===== src/rtl/gpio_input_ctrl.sv =====
// Switch/button input peripheral: two-flop sync, per-button debounce, sticky press flags, registered
// read port. Define GPIO_INPUT_IRQ_EN to get a registered press-pending interrupt on irq.
module gpio_input_ctrl #(
  parameter int unsigned NUM_SW          = 16,
  parameter int unsigned NUM_BTN         = 5,
  parameter int unsigned DEBOUNCE_CYCLES = 4
) (
  input  logic               clk,
  input  logic               rst,
  input  logic [NUM_SW-1:0]  SW,
  input  logic [NUM_BTN-1:0] BTN,
  input  logic               rd_en,
  input  logic [1:0]         rd_addr,
  output logic [31:0]        rd_data,
  output logic               rd_valid,
  output logic               irq
);

  localparam int unsigned CntW = $clog2(DEBOUNCE_CYCLES + 1);
  localparam logic [CntW-1:0] CntMax = CntW'(DEBOUNCE_CYCLES);
  localparam logic [CntW-1:0] CntOne = CntW'(1);
  localparam logic [31:0] IdWord = {8'hA5, 8'(NUM_BTN), 8'(NUM_SW), 8'h01};

  logic [NUM_SW-1:0]  sw_meta_q, sw_sync_q;
  logic [NUM_BTN-1:0] btn_meta_q, btn_sync_q;
  logic [NUM_BTN-1:0] stable_q, stable_d;
  logic [CntW-1:0]    cnt_q [NUM_BTN];
  logic [CntW-1:0]    cnt_d [NUM_BTN];
  logic [NUM_BTN-1:0] pending_q, pending_d;
  logic [NUM_BTN-1:0] rise, clr;
  logic [31:0]        rd_data_q, rd_data_d;
  logic               rd_valid_q;

  always_comb begin
    stable_d = stable_q;
    for (int i = 0; i < int'(NUM_BTN); i++) begin
      cnt_d[i] = '0;
      // Accept once the synced level has disagreed with stable for DEBOUNCE_CYCLES edges.
      if (btn_sync_q[i] != stable_q[i]) begin
        if (cnt_q[i] + CntOne == CntMax) begin
          stable_d[i] = btn_sync_q[i];
        end else begin
          cnt_d[i] = cnt_q[i] + CntOne;
        end
      end
    end
  end

  always_comb begin
    rise      = stable_d & ~stable_q;
    clr       = (rd_en && rd_addr == 2'd2) ? pending_q : '0;
    // Set wins over a same-edge clear; the returned value is the pre-edge pending.
    pending_d = (pending_q & ~clr) | rise;
  end

  always_comb begin
    rd_data_d = rd_data_q;
    if (rd_en) begin
      case (rd_addr)
        2'd0:    rd_data_d = 32'(sw_sync_q);
        2'd1:    rd_data_d = 32'(stable_q);
        2'd2:    rd_data_d = 32'(pending_q);
        default: rd_data_d = IdWord;
      endcase
    end
  end

  always_ff @(posedge clk) begin
    if (rst) begin
      sw_meta_q  <= '0;
      sw_sync_q  <= '0;
      btn_meta_q <= '0;
      btn_sync_q <= '0;
      stable_q   <= '0;
      pending_q  <= '0;
      rd_data_q  <= '0;
      rd_valid_q <= 1'b0;
      for (int i = 0; i < int'(NUM_BTN); i++) begin
        cnt_q[i] <= '0;
      end
    end else begin
      sw_meta_q  <= SW;
      sw_sync_q  <= sw_meta_q;
      btn_meta_q <= BTN;
      btn_sync_q <= btn_meta_q;
      stable_q   <= stable_d;
      pending_q  <= pending_d;
      rd_data_q  <= rd_data_d;
      rd_valid_q <= rd_en;
      for (int i = 0; i < int'(NUM_BTN); i++) begin
        cnt_q[i] <= cnt_d[i];
      end
    end
  end

  assign rd_data  = rd_data_q;
  assign rd_valid = rd_valid_q;

`ifdef GPIO_INPUT_IRQ_EN
  logic irq_q;

  always_ff @(posedge clk) begin
    if (rst) begin
      irq_q <= 1'b0;
    end else begin
      irq_q <= |pending_d;
    end
  end

  assign irq = irq_q;
`else
  assign irq = 1'b0;
`endif

endmodule


===== config.mk =====
export PLATFORM = ihp-sg13g2
export DESIGN_NAME = gpio_input_ctrl
export DESIGN_NICKNAME = d
export VERILOG_FILES = /design/src/rtl/gpio_input_ctrl.sv
export SDC_FILE = /design/constraint.sdc
export NUM_CORES = 1
export LEC_CHECK = 0
export ABC_AREA = 1
export BUFFER_PORTS_ARGS = -buffer_cell sg13g2_buf_2
export CAP_MARGIN = 0
export CORE_ASPECT_RATIO = 1.1
export CORE_UTILIZATION = 55
export CTS_BUF_LIST = sg13g2_buf_4 sg13g2_buf_8 sg13g2_buf_16
export CTS_CLUSTER_DIAMETER = 50
export DETAILED_ROUTE_END_ITERATION = 16
export GPL_TIMING_DRIVEN = 1
export PLACE_DENSITY = 0.77
export SYNTH_ARGS = -nofsm -noshare
export SYNTH_HDL_FRONTEND = slang
export SYNTH_SLANG_ARGS = --single-unit

===== constraint.sdc =====
create_clock -name clk -period 1.5 [get_ports clk]
set_input_delay 0.075 -clock clk [delete_from_list [all_inputs] [get_ports clk]]
set_output_delay 0.075 -clock clk [all_outputs]
set_load 0.1 [all_outputs]

# [Yosys cells after proc, flatten, opt, wreduce, memory -nomap -nowiden]
# Memories as Yosys holds them, arrays and structs flattened.
# Cells that the tools add are included.
[classes] addsub=5 mul=0 div=0 n_lt_le_gt_ge=0 n_eq_ne=12 n_shift=0 mux=30 bitwise=10 n_reduce_logical=2
[op_table] op="$pmux W32 S3" count=1
[op_table] op="$mux W3" count=15
[op_table] op="$add A3 B1 Y3 const B" count=5
[op_table] op="$eq A3 B3 Y1 const B" count=5
[op_table] op="$mux W1" count=13
[op_table] op="$and A5 B5 Y5" count=2
[op_table] op="$not A5 Y5" count=2
[op_table] op="$mux W5" count=1
[op_table] op="$ne A1 B1 Y1" count=5
[op_table] op="$or A1 B1 Y1" count=5
[op_table] op="$or A5 B5 Y5" count=1
[op_table] op="$eq A2 B1 Y1 const B" count=1
[op_table] op="$eq A2 B2 Y1 const B" count=1
[op_table] op="$logic_not A2 Y1" count=1
[op_table] op="$logic_and A1 B1 Y1" count=1
[word_totals] reg_bits=85 latch_bits=0 ramBits=15 romBits=0 input_bits=26 output_inout_bits=34 word_cells=68 mem_count=1
[mem_list] memory="cnt_q" words=5 width=3 rd=5 rd_ports_with_merged_regs=0 write_ports=5 line_no="27" source="logic [CntW-1:0] cnt_q [NUM_BTN];"

# [Longest topological paths before layout]
# Gate-level depths: netlist (run 1).
# An unclocked memory read counts as a cell.
[depth] word_depth=7 depth_mapped=6 mapped_depth_nobuf=5

# [Worst setup path before layout (run 1)]
# OpenSTA, ideal clock, no wires.
[synth_timing] path_type="reg-to-output" from="reg, netlist name rd_data[29]" to="out rd_data[18]" arrival_ns=0.903 required_time_ns=1.425 slack_ns=0.522 stages_incl_launch_ff=2 n_path_buf=1 cell_sequence="dfrbpq_1 > buf_1"
[synth_rtl] item="to (decl)" line_no="14" source="output logic [31:0] rd_data,"

==> qor.csv, run 1 <==
stage,metric,value,unit
job,max-cap viol count,0,
floorplanning,Initial Utilization,57.2,%
clock_tree,Num CTS Buffers,17,
drt,Routed Antenna Nets,0,
synthesis,Mapped Cells,338,
drt,DRT Metal2 WL,5910,um
clock_tree,total clock sinks,85,
power_and_ir_drop,P_leak,223,nW
setup_path,WP data required,1.84,ns
setup_path,Setup Crit Path Kind,input port to flop,
sta,unrepaired setup endpoints after global routing,false,
synthesis,synthesized flop and latch total,85,
power_and_ir_drop,maximum VDD drop,0.00451,V
grt,first-pass GRT wire length,16100,um
grt,largest net degree at the start of global routing,17,
synthesis,distinct cell type count after synthesis,20,
floorplanning,Tap Count,0,
sta,Max Clk Rate,948,MHz
floorplanning,core box area,11200,um2
floorplanning,row count,29,
floorplanning,die width,138,um
sta,Final Hold Slack,0.148,ns
drt,Metal3 wire len,4010,um
min_path,hold endpoint,sw_meta_q[14]$_SDFF_PP0_,
final_layout,footprint of the multi-input gates,1770,um2
grt,number of global-route vias before repair,2550,
sta,Worst Skew,0.00776,ns
place,Placer Congestion,0.527,
floorplanning,DIE AREA,20500,um2
setup_path,worst-path cell chain,dlygate4sd3_1 > buf_2 > buf_1 > inv_1 > a21oi_1 > nor2_1 > dlygate4sd3_1,
min_path,Hold Path Class,input port to flop,
sta,Max Slew Vio Count,0,
drt,drt first pass iters,4,
final_layout,# fillers,429,
synthesis,sequential area share after synthesis,64.9,%
setup_path,slowest cell delay on critical path,0.38,ns
final_layout,Antenna Cells,0,
sta,Tmin final,1.05,ns
synthesis,syn_area_per_cell,19.0,um2
setup_path,Setup crit end kind,flop,
min_path,worst hold path stage count,3,
status,outcome,finished with violations,
sta,Max-Slew Margin vs Limit,86.9,%
sta,Hold Fails Final Rpt,0,
final_layout,fraction of layout cells with a size suffix above 1,16.4,%
grt,initial antenna violation count,0,
synthesis,Mapped Area,6410,um2
sta,final worst path period share,70.3,%
drt,DR vias/cell,4.62,
drt,# DRC,0,
clock_tree,Clock Latency Late Sink,0.46,ns
setup_path,slowest library cell on the worst path,dlygate4sd3_1,
clock_tree,PostCTS Resize Cnt,0,
setup_path,R2R cell count,3,
drt,Metal4 Wirelength,159,um
final_layout,most frequent cells in the layout,"dfrbpq_1 (85), tiehi (85), buf_2 (48)",
status,failing checks,max-fanout violations,
sta,Setup TNS Final,0,ns
clock_tree,Clock Tree Buf Depth,2,
clock_tree,post-CTS setup buffers,0,
final_layout,area grow syn2layout,37.0,%
clock_tree,Clock transition at path regs,0.04,ns
clock_tree,H-Tree Depth,4,
drt,Wirelength per Cell,18.8,um
final_layout,nets,554,
sta,endpoints failing setup,0,
power_and_ir_drop,Power Density,676,nW/um2
drt,drt total wl,10100,um
final_layout,Sequential Area,4160,um2
floorplanning,DIE HEIGHT,148,um
floorplanning,I/O pin count,60,
synthesis,Ys Warns,2,
grt,total track usage,7.17,%
grt,total gr overflow,0,
sta,Worst Tran Pin Value,0.328,ns
setup_path,"Top cell by count, worst path",dlygate4sd3_1,
setup_path,WP data arrival,1.40,ns
setup_path,worst-path fanout max,6,
drt,initial drt markers,105,
clock_tree,CTS tree,done,
min_path,worst hold start,SW[14],
clock_tree,Root Buffer,buf_4,
clock_tree,CTS hold repair buffers,41,
place,DPL Wire Length,6880,um
setup_path,reg2reg start,rd_data[29]$_SDFFE_PP0P_,
setup_path,Worst R2R Setup Slack,0.63,ns
sta,max-fanout violation count,1,
drt,Vias,2482,
place,Buffers on Ports,48,
setup_path,Startpoint Class,input port,
setup_path,RR Endpoint,rd_data[29]$_SDFFE_PP0P_,
worst max-delay path, delay by kind of cell:
kind                   cells  cell delay (ns)
buffers and inverters      5             1.06
AO/OA/AOI/OAI              1             0.17
AND/OR/NAND/NOR            1             0.08
flip-flops by register name (all words and copies together), names as in the netlist:
name        flops
sw_meta_q      16
pending_q       5
btn_meta_q      5
btn_sync_q      5
cnt_q          15
sw_sync_q      16
rd_valid        1
stable_q        5
rd_data        17
area by class of cell:
cell class	instances	share of cell area [%]
Clock buffer	17	8.43
Sequential cell	85	47.4
Timing Repair Buffer	107	14.1
Clock inverter	11	0.682
Tie cell	96	7.93
Inverter	20	1.36
Multi-Input combinational cell	201	20.1
routing by layer:
layer   part of all wire (%)  global-route usage (%)  up-vias
Metal2                    59                    19.6     1032
Metal5                0.0099                       0        -
Metal4                   1.6                   0.162        2
Metal1                     -                       -     1421
Metal3                    40                    10.3       27
stage by stage:
stage          worst slack [ns]  area (um2)  util, %  power (mW)  std cells
3_3_place_gp              0.572        7310     65.2        3.54        468
5_1_grt                   0.407        8780     78.4        6.11        537
3_5_place_dp              0.542        7310     65.2        3.54        468
2_1_floorplan             0.522        7090        -        3.49        432
4_1_cts                   0.476        8780     78.4        5.96        537
6_report                  0.445        8780     78.4        5.94        537
worst max-delay path by stage:
| stage | to | start | cells past startpoint | slack [ns] |
|---|---|---|---|---|
| 2_1_floorplan | rd_data[18] | rd_data[29]$_SDFFE_PP0P_ | 1 | 0.52 |
| 3_3_place_gp | rd_data[15]$_SDFFE_PP0P_ | rd_addr[0] | 6 | 0.57 |
| 3_5_place_dp | rd_data[10]$_SDFFE_PP0P_ | rd_addr[0] | 6 | 0.54 |
| 4_1_cts | rd_data[26] | rd_data[29]$_SDFFE_PP0P_ | 1 | 0.48 |
| 5_1_grt | rd_data[29]$_SDFFE_PP0P_ | rd_en | 7 | 0.41 |
| 6_report | rd_data[29]$_SDFFE_PP0P_ | rd_en | 7 | 0.45 |
kinds of logic after synthesis:
family	after synthesis	share of synthesized area (%)
compound gates	34	5.66
buf+inv	50	7.30
flops	85	64.9
simple gates	167	21.9
other cells	2	0.226
synthesized netlist by cell type (all sizes together):
cell type	count	area [um2]
inv	20	120
tiehi	1	7.26
nand2b	5	45.4
buf	30	348
nor3	20	181
nand2	47	377
nor2b	43	390
o21ai	16	145
a21oi	18	218
tielo	1	7.26
nand3	15	136
nor2	37	272
dfrbpq	85	4160
report_power, final:
group	switching, mW	internal (mW)
combinational	0.279	0.138
clock	0.704	1.65
sequential	0.0218	3.15
Power figures use the tool's default switching activity.
==> run 2: changes to the inputs <==
Settings changed: CORE_UTILIZATION 55 to 50, PLACE_DENSITY 0.77 to 0.73.
Clock period 1.5 ns to 0.9 ns, I/O delays scaled along.
==> qor.csv, run 2 (synthesis results as in run 1) <==
stage,metric,value,unit,change
place,Placer Congestion,0.500,,-5.2%
sta,Final Hold Slack,0.115,ns,-0.0335 ns
clock_tree,H-Tree Depth,4,,unchanged
sta,Worst Tran Pin Value,0.326,ns,-0.00215 ns
clock_tree,CTS tree,done,,
floorplanning,Initial Utilization,50.9,%,-6.3 points
final_layout,max reg flops,17,,unchanged
setup_path,Startpoint Class,flop,,
sta,unrepaired setup endpoints after global routing,true,,
drt,Routed Antenna Nets,0,,unchanged
sta,Worst Skew,0.00380,ns,-0.00396 ns
drt,Vias,2523,,+1.7%
job,max-cap viol count,0,,unchanged
status,outcome,finished with violations,,
power_and_ir_drop,Power Density,1080,nW/um2,+60%
final_layout,fraction of layout cells with a size suffix above 1,17.3,%,+0.96 points
floorplanning,row count,31,,+6.9%
sta,Tmin final,0.907,ns,
status,failing checks,"max-fanout violations, negative setup slack",,
floorplanning,DIE HEIGHT,154,um,+3.7%
clock_tree,Clock transition at path regs,0.03,ns,about the same
final_layout,area grow syn2layout,44.1,%,
sta,endpoints failing setup,3,,+3
setup_path,slowest cell delay on critical path,0.21,ns,-0.17 ns
floorplanning,I/O pin count,60,,unchanged
power_and_ir_drop,switching power,1.67,mW,+67%
drt,DR vias/cell,4.65,,+0.71%
final_layout,nets,559,,+0.90%
clock_tree,Clock Tree Buf Depth,2,,unchanged
power_and_ir_drop,Net Sw Frac,16.7,%,-0.17 points
grt,initial antenna violation count,0,,unchanged
min_path,Hold Path Class,input port to flop,,
setup_path,Setup Crit Path Kind,flop to output pin,,
grt,total track usage,6.38,%,-0.79 points
floorplanning,die width,143,um,+3.6%
grt,first-pass GRT wire length,15800,um,-2.3%
drt,Wirelength per Cell,18.2,um,-3.0%
grt,number of global-route vias before repair,2629,,+3.1%
floorplanning,Tap Count,0,,unchanged
drt,# DRC,0,,unchanged
power_and_ir_drop,P_leak,297,nW,+33%
power_and_ir_drop,Comb power frac,8.0,%,+1.0 points
clock_tree,Num CTS Buffers,17,,unchanged
setup_path,Setup crit end kind,output pin,,
power_and_ir_drop,clock network fraction of total power,39.0,%,-0.6 points
clock_tree,total clock sinks,85,,unchanged
drt,initial drt markers,136,,+30%
setup_path,Buf/Inv on CP,2,,-3
clock_tree,Clock Latency Late Sink,0.45,ns,about the same
setup_path,WP data required,0.85,ns,-0.99 ns
place,Buffers on Ports,48,,unchanged
drt,drt first pass iters,4,,unchanged
setup_path,crit-path leading delay family,flip-flops,,
final_layout,most frequent cells in the layout,"tiehi (85), dfrbpq_1 (84), nor2b_1 (43)",,
final_layout,"most common cell after layout, fill and taps aside",tiehi,,
sta,Setup TNS Final,-0.0183,ns,-0.0183 ns
floorplanning,DIE AREA,22000,um2,+7.5%
setup_path,slowest library cell on the worst path,dfrbpq_2,,
sta,Max Clk Rate,1100,MHz,
floorplanning,core box area,12600,um2,+12%
power_and_ir_drop,maximum VDD drop,0.0309,V,+580%
sta,max-fanout violation count,1,,unchanged
sta,Hold Fails Final Rpt,0,,unchanged
sta,Max Slew Vio Count,0,,unchanged
final_layout,# fillers,506,,+18%
place,worst slack at placement,0.124,ns,-0.418 ns
grt,total gr overflow,0,,unchanged
power_and_ir_drop,Int Pwr,8.32,mW,+69%
power_and_ir_drop,Flop pwr share,52.9,%,-0.5 points
drt,drt total wl,9860,um,-2.1%
place,DPL Wire Length,6930,um,+0.85%
final_layout,Antenna Cells,0,,unchanged
setup_path,worst-path fanout max,4,,-2
setup_path,worst-path cell chain,buf_2 > buf_16,,
sta,final setup margin,-0.00705,ns,-0.452 ns
sta,final worst path period share,101,%,
grt,largest net degree at the start of global routing,17,,unchanged
sta,Max-Slew Margin vs Limit,87.0,%,about the same
setup_path,WP data arrival,0.86,ns,-0.54 ns
clock_tree,Root Buffer,buf_4,,
==> run 2: cell types whose count changed in the layout (fill, tap and decap cells not counted), sizes merged <==
cell and change:
dlygate4sd2 +2, buf +11, dlygate4sd3 -8
==> run 2: stage by stage <==
stage          area, um2  power (mW)  std cells  util [%]
5_1_grt             9240        10.3        542      73.3
2_1_floorplan       7090        5.82        432         -
3_5_place_dp        7350        5.91        473      58.3
3_3_place_gp        7350        5.90        473      58.3
6_report            9240        9.99        542      73.3
4_1_cts             8940        9.98        539      71.0
==> run 2: worst paths after layout <==
path                       startpoint                  endpoint  slack [ns]  cells after the start
min                            BTN[1]  btn_meta_q[1]$_SDFF_PP0_        0.11                      3
min reg2reg  sw_meta_q[11]$_SDFF_PP0_  sw_sync_q[11]$_SDFF_PP0_        0.26                      1
max          rd_data[29]$_SDFFE_PP0P_               rd_data[29]      -0.007                      2
max reg2reg  rd_data[29]$_SDFFE_PP0P_  rd_data[29]$_SDFFE_PP0P_        0.19                      5
==> run 2: power by group through the flow <==
stage / sequential [mW] / clock, mW / combinational, mW
2_1_floorplan: 5.46 / 0 / 0.361
3_3_place_gp: 5.33 / 0 / 0.573
3_5_place_dp: 5.34 / 0 / 0.578
4_1_cts: 5.29 / 3.97 / 0.715
5_1_grt: 5.30 / 4.14 / 0.856
6_report: 5.29 / 3.90 / 0.804
==> run 2: layout make-up <==
type | instances | area [um2] | area share, %
clock inverters | 11 | 59.9 | 0.648
multi-input cells | 201 | 1770 | 19.1
flip-flops and latches | 85 | 4170 | 45.1
repair buffers | 112 | 1690 | 18.3
clock buffers | 17 | 740 | 8.01
tie cells | 96 | 697 | 7.54
inverters | 20 | 120 | 1.30
==> run 2: timing repair <==
action	in CTS	in global routing
gates resized for setup	30	24
hold endpoints to repair	60	0
pin swaps	0	1
setup endpoints to repair	23	29
setup buffers	1	5
hold buffers	37	0
==> run 2: worst min-delay path, cell delays in order <==
cell and delay [ns]:
dlygate4sd3_1 0.36, buf_2 0.07, nor2b_1 0.06
==> run 2: routing by layer <==
metal   global-route usage [%]  vias to the layer above  routed length (um)
Metal1                       -                     1435                   -
Metal2                    16.5                     1039                5580
Metal3                    9.63                       49                4020
Metal4                  0.0614                        0                 266
Metal5                       0                        -                   0
==> run 3: changes to the inputs <==
Settings changed: BUFFER_PORTS_ARGS -buffer_cell sg13g2_buf_2 to -buffer_cell sg13g2_buf_4.
==> qor.csv, run 3 (synthesis results as in run 1) <==
stage,metric,value,unit,change
status,outcome,finished with violations,,
status,failing checks,max-fanout violations,,
place,DPL Wire Length,6910,um,-0.41%
min_path,worst hold path stage count,3,,unchanged
grt,total gr overflow,0,,unchanged
power_and_ir_drop,Power Density,1080,nW/um2,-0.57%
power_and_ir_drop,Final Power,10.0,mW,+0.41%
sta,Hold Fails Final Rpt,0,,unchanged
setup_path,Setup Crit Path Kind,flop to output pin,,
drt,Metal4 Wirelength,110,um,-59%
final_layout,fraction of layout cells with a size suffix above 1,18.0,%,+0.67 points
floorplanning,DIE HEIGHT,154,um,unchanged
grt,largest net degree at the start of global routing,17,,unchanged
drt,Wirelength per Cell,18.4,um,+0.88%
clock_tree,Clock transition at path regs,0.04,ns,about the same
floorplanning,die width,143,um,unchanged
min_path,Hold Path Class,input port to flop,,
floorplanning,Initial Utilization,50.9,%,unchanged
final_layout,max reg flops,17,,unchanged
setup_path,RR Endpoint,cnt_q[0][1]$_SDFF_PP0_,,
drt,initial drt markers,134,,-1.5%
min_path,worst hold start,SW[10],,
place,Buffers on Ports,48,,unchanged
clock_tree,H-Tree Depth,4,,unchanged
sta,final worst path period share,99.0,%,-1.8 points
drt,Metal3 wire len,4080,um,+1.4%
drt,drt first pass iters,4,,unchanged
grt,total track usage,6.49,%,+0.11 points
clock_tree,Num CTS Buffers,17,,unchanged
clock_tree,CTS tree,done,,
final_layout,Antenna Cells,0,,unchanged
power_and_ir_drop,P_leak,292,nW,-1.7%
grt,initial antenna violation count,0,,unchanged
clock_tree,total clock sinks,85,,unchanged
floorplanning,core box area,12600,um2,unchanged
grt,number of global-route vias before repair,2667,,+1.4%
final_layout,"most common cell after layout, fill and taps aside",tiehi,,
sta,Max Slew Vio Count,0,,unchanged
place,Placer Congestion,0.496,,-0.68%
sta,max-fanout violation count,1,,unchanged
clock_tree,Root Buffer,buf_4,,
sta,Final Hold Slack,0.115,ns,+0.000776 ns
sta,Max-Slew Margin vs Limit,86.9,%,-0.092 points
setup_path,WP data required,0.85,ns,about the same
power_and_ir_drop,maximum VDD drop,0.0162,V,-48%
final_layout,nets,550,,-1.6%
setup_path,Worst R2R Setup Slack,0.19,ns,about the same
sta,Worst Tran Pin Value,0.328,ns,+0.00231 ns
drt,DR vias/cell,4.67,,+0.36%
job,max-cap viol count,0,,unchanged
drt,DRT Metal2 WL,5600,um,+0.34%
min_path,hold endpoint,sw_meta_q[10]$_SDFF_PP0_,,
setup_path,Setup crit end kind,output pin,,
drt,drt total wl,9790,um,-0.79%
drt,Vias,2490,,-1.3%
setup_path,R2R cell count,3,,-2
floorplanning,Tap Count,0,,unchanged
grt,first-pass GRT wire length,15900,um,+1.1%
drt,Routed Antenna Nets,0,,unchanged
final_layout,area grow syn2layout,45.5,%,
drt,# DRC,0,,unchanged
floorplanning,I/O pin count,60,,unchanged
setup_path,worst-path fanout max,7,,+3
sta,Worst Skew,0.00687,ns,+0.00308 ns
final_layout,Layout Utilization,74.0,%,+0.72 points
sta,Tmin final,0.891,ns,-0.0160 ns
floorplanning,row count,31,,unchanged
setup_path,Startpoint Class,flop,,
clock_tree,Clock Tree Buf Depth,2,,unchanged
sta,unrepaired setup endpoints after global routing,true,,
setup_path,WP data arrival,0.85,ns,about the same
sta,endpoints failing setup,0,,-3
setup_path,reg2reg start,stable_q[0]$_SDFF_PP0_,,
sta,Max Clk Rate,1120,MHz,+1.8%
clock_tree,Clock Latency Late Sink,0.46,ns,about the same
floorplanning,DIE AREA,22000,um2,unchanged
final_layout,most frequent cells in the layout,"tiehi (85), dfrbpq_1 (83), nor2b_1 (43)",,
run 3: worst max path at each step:
stage	startpoint	end	cells past startpoint
global placement	rd_addr[1]	pending_q[3]$_SDFF_PP0_	5
finish	rd_data[29]$_SDFFE_PP0P_	rd_data[18]	2
global route	rd_data[29]$_SDFFE_PP0P_	rd_data[16]	2
CTS	rd_data[29]$_SDFFE_PP0P_	rd_data[16]	2
detailed placement	rd_addr[1]	pending_q[3]$_SDFF_PP0_	5
floorplan	rd_data[29]$_SDFFE_PP0P_	rd_data[18]	1
run 3: per-layer routing:
layer / global-route usage, % / part of all wire (%)
Metal2: 16.5 / 57
Metal5: 0 / 0
Metal4: 0 / 1.1
Metal3: 10.1 / 42
run 3: layout make-up:
class | instances | area (um2)
multi-input cells | 201 | 1770
clock inverters | 11 | 59.9
tie cells | 96 | 697
flip-flops and latches | 85 | 4170
repair buffers | 103 | 1780
fillers | 514 | 3270
clock buffers | 17 | 740
inverters | 20 | 120
run 3: metrics by stage:
step / setup TNS [ns] / area [um2] / setup slack, ns / std cells
finish: 0 / 9330 / 0.00894 / 533
CTS: -0.0453 / 9190 / -0.00977 / 533
global route: -0.275 / 9330 / -0.0465 / 533
detailed placement: 0 / 7620 / 0.167 / 471
global placement: 0 / 7620 / 0.170 / 471
floorplan: -0.239 / 7090 / -0.0478 / 432
run 3: repair_timing:
action                                 in CTS  in global routing
setup endpoints to repair                   7                 22
setup buffers                               2                  0
hold buffers                               32                  0
endpoints found under the hold margin      67                  0
resized for setup                          14                 16
run 3: critical path, cell delays in order, from the launching register on:
cell	delay (ns)
dfrbpq_2	0.20
buf_16	0.09
buf_16	0.09
run 3: power breakdown:
group          switching, mW  internal (mW)  total (mW)
registers             0.0434           5.25        5.29
logic                  0.477          0.350       0.827
clock network           1.17           2.75        3.92
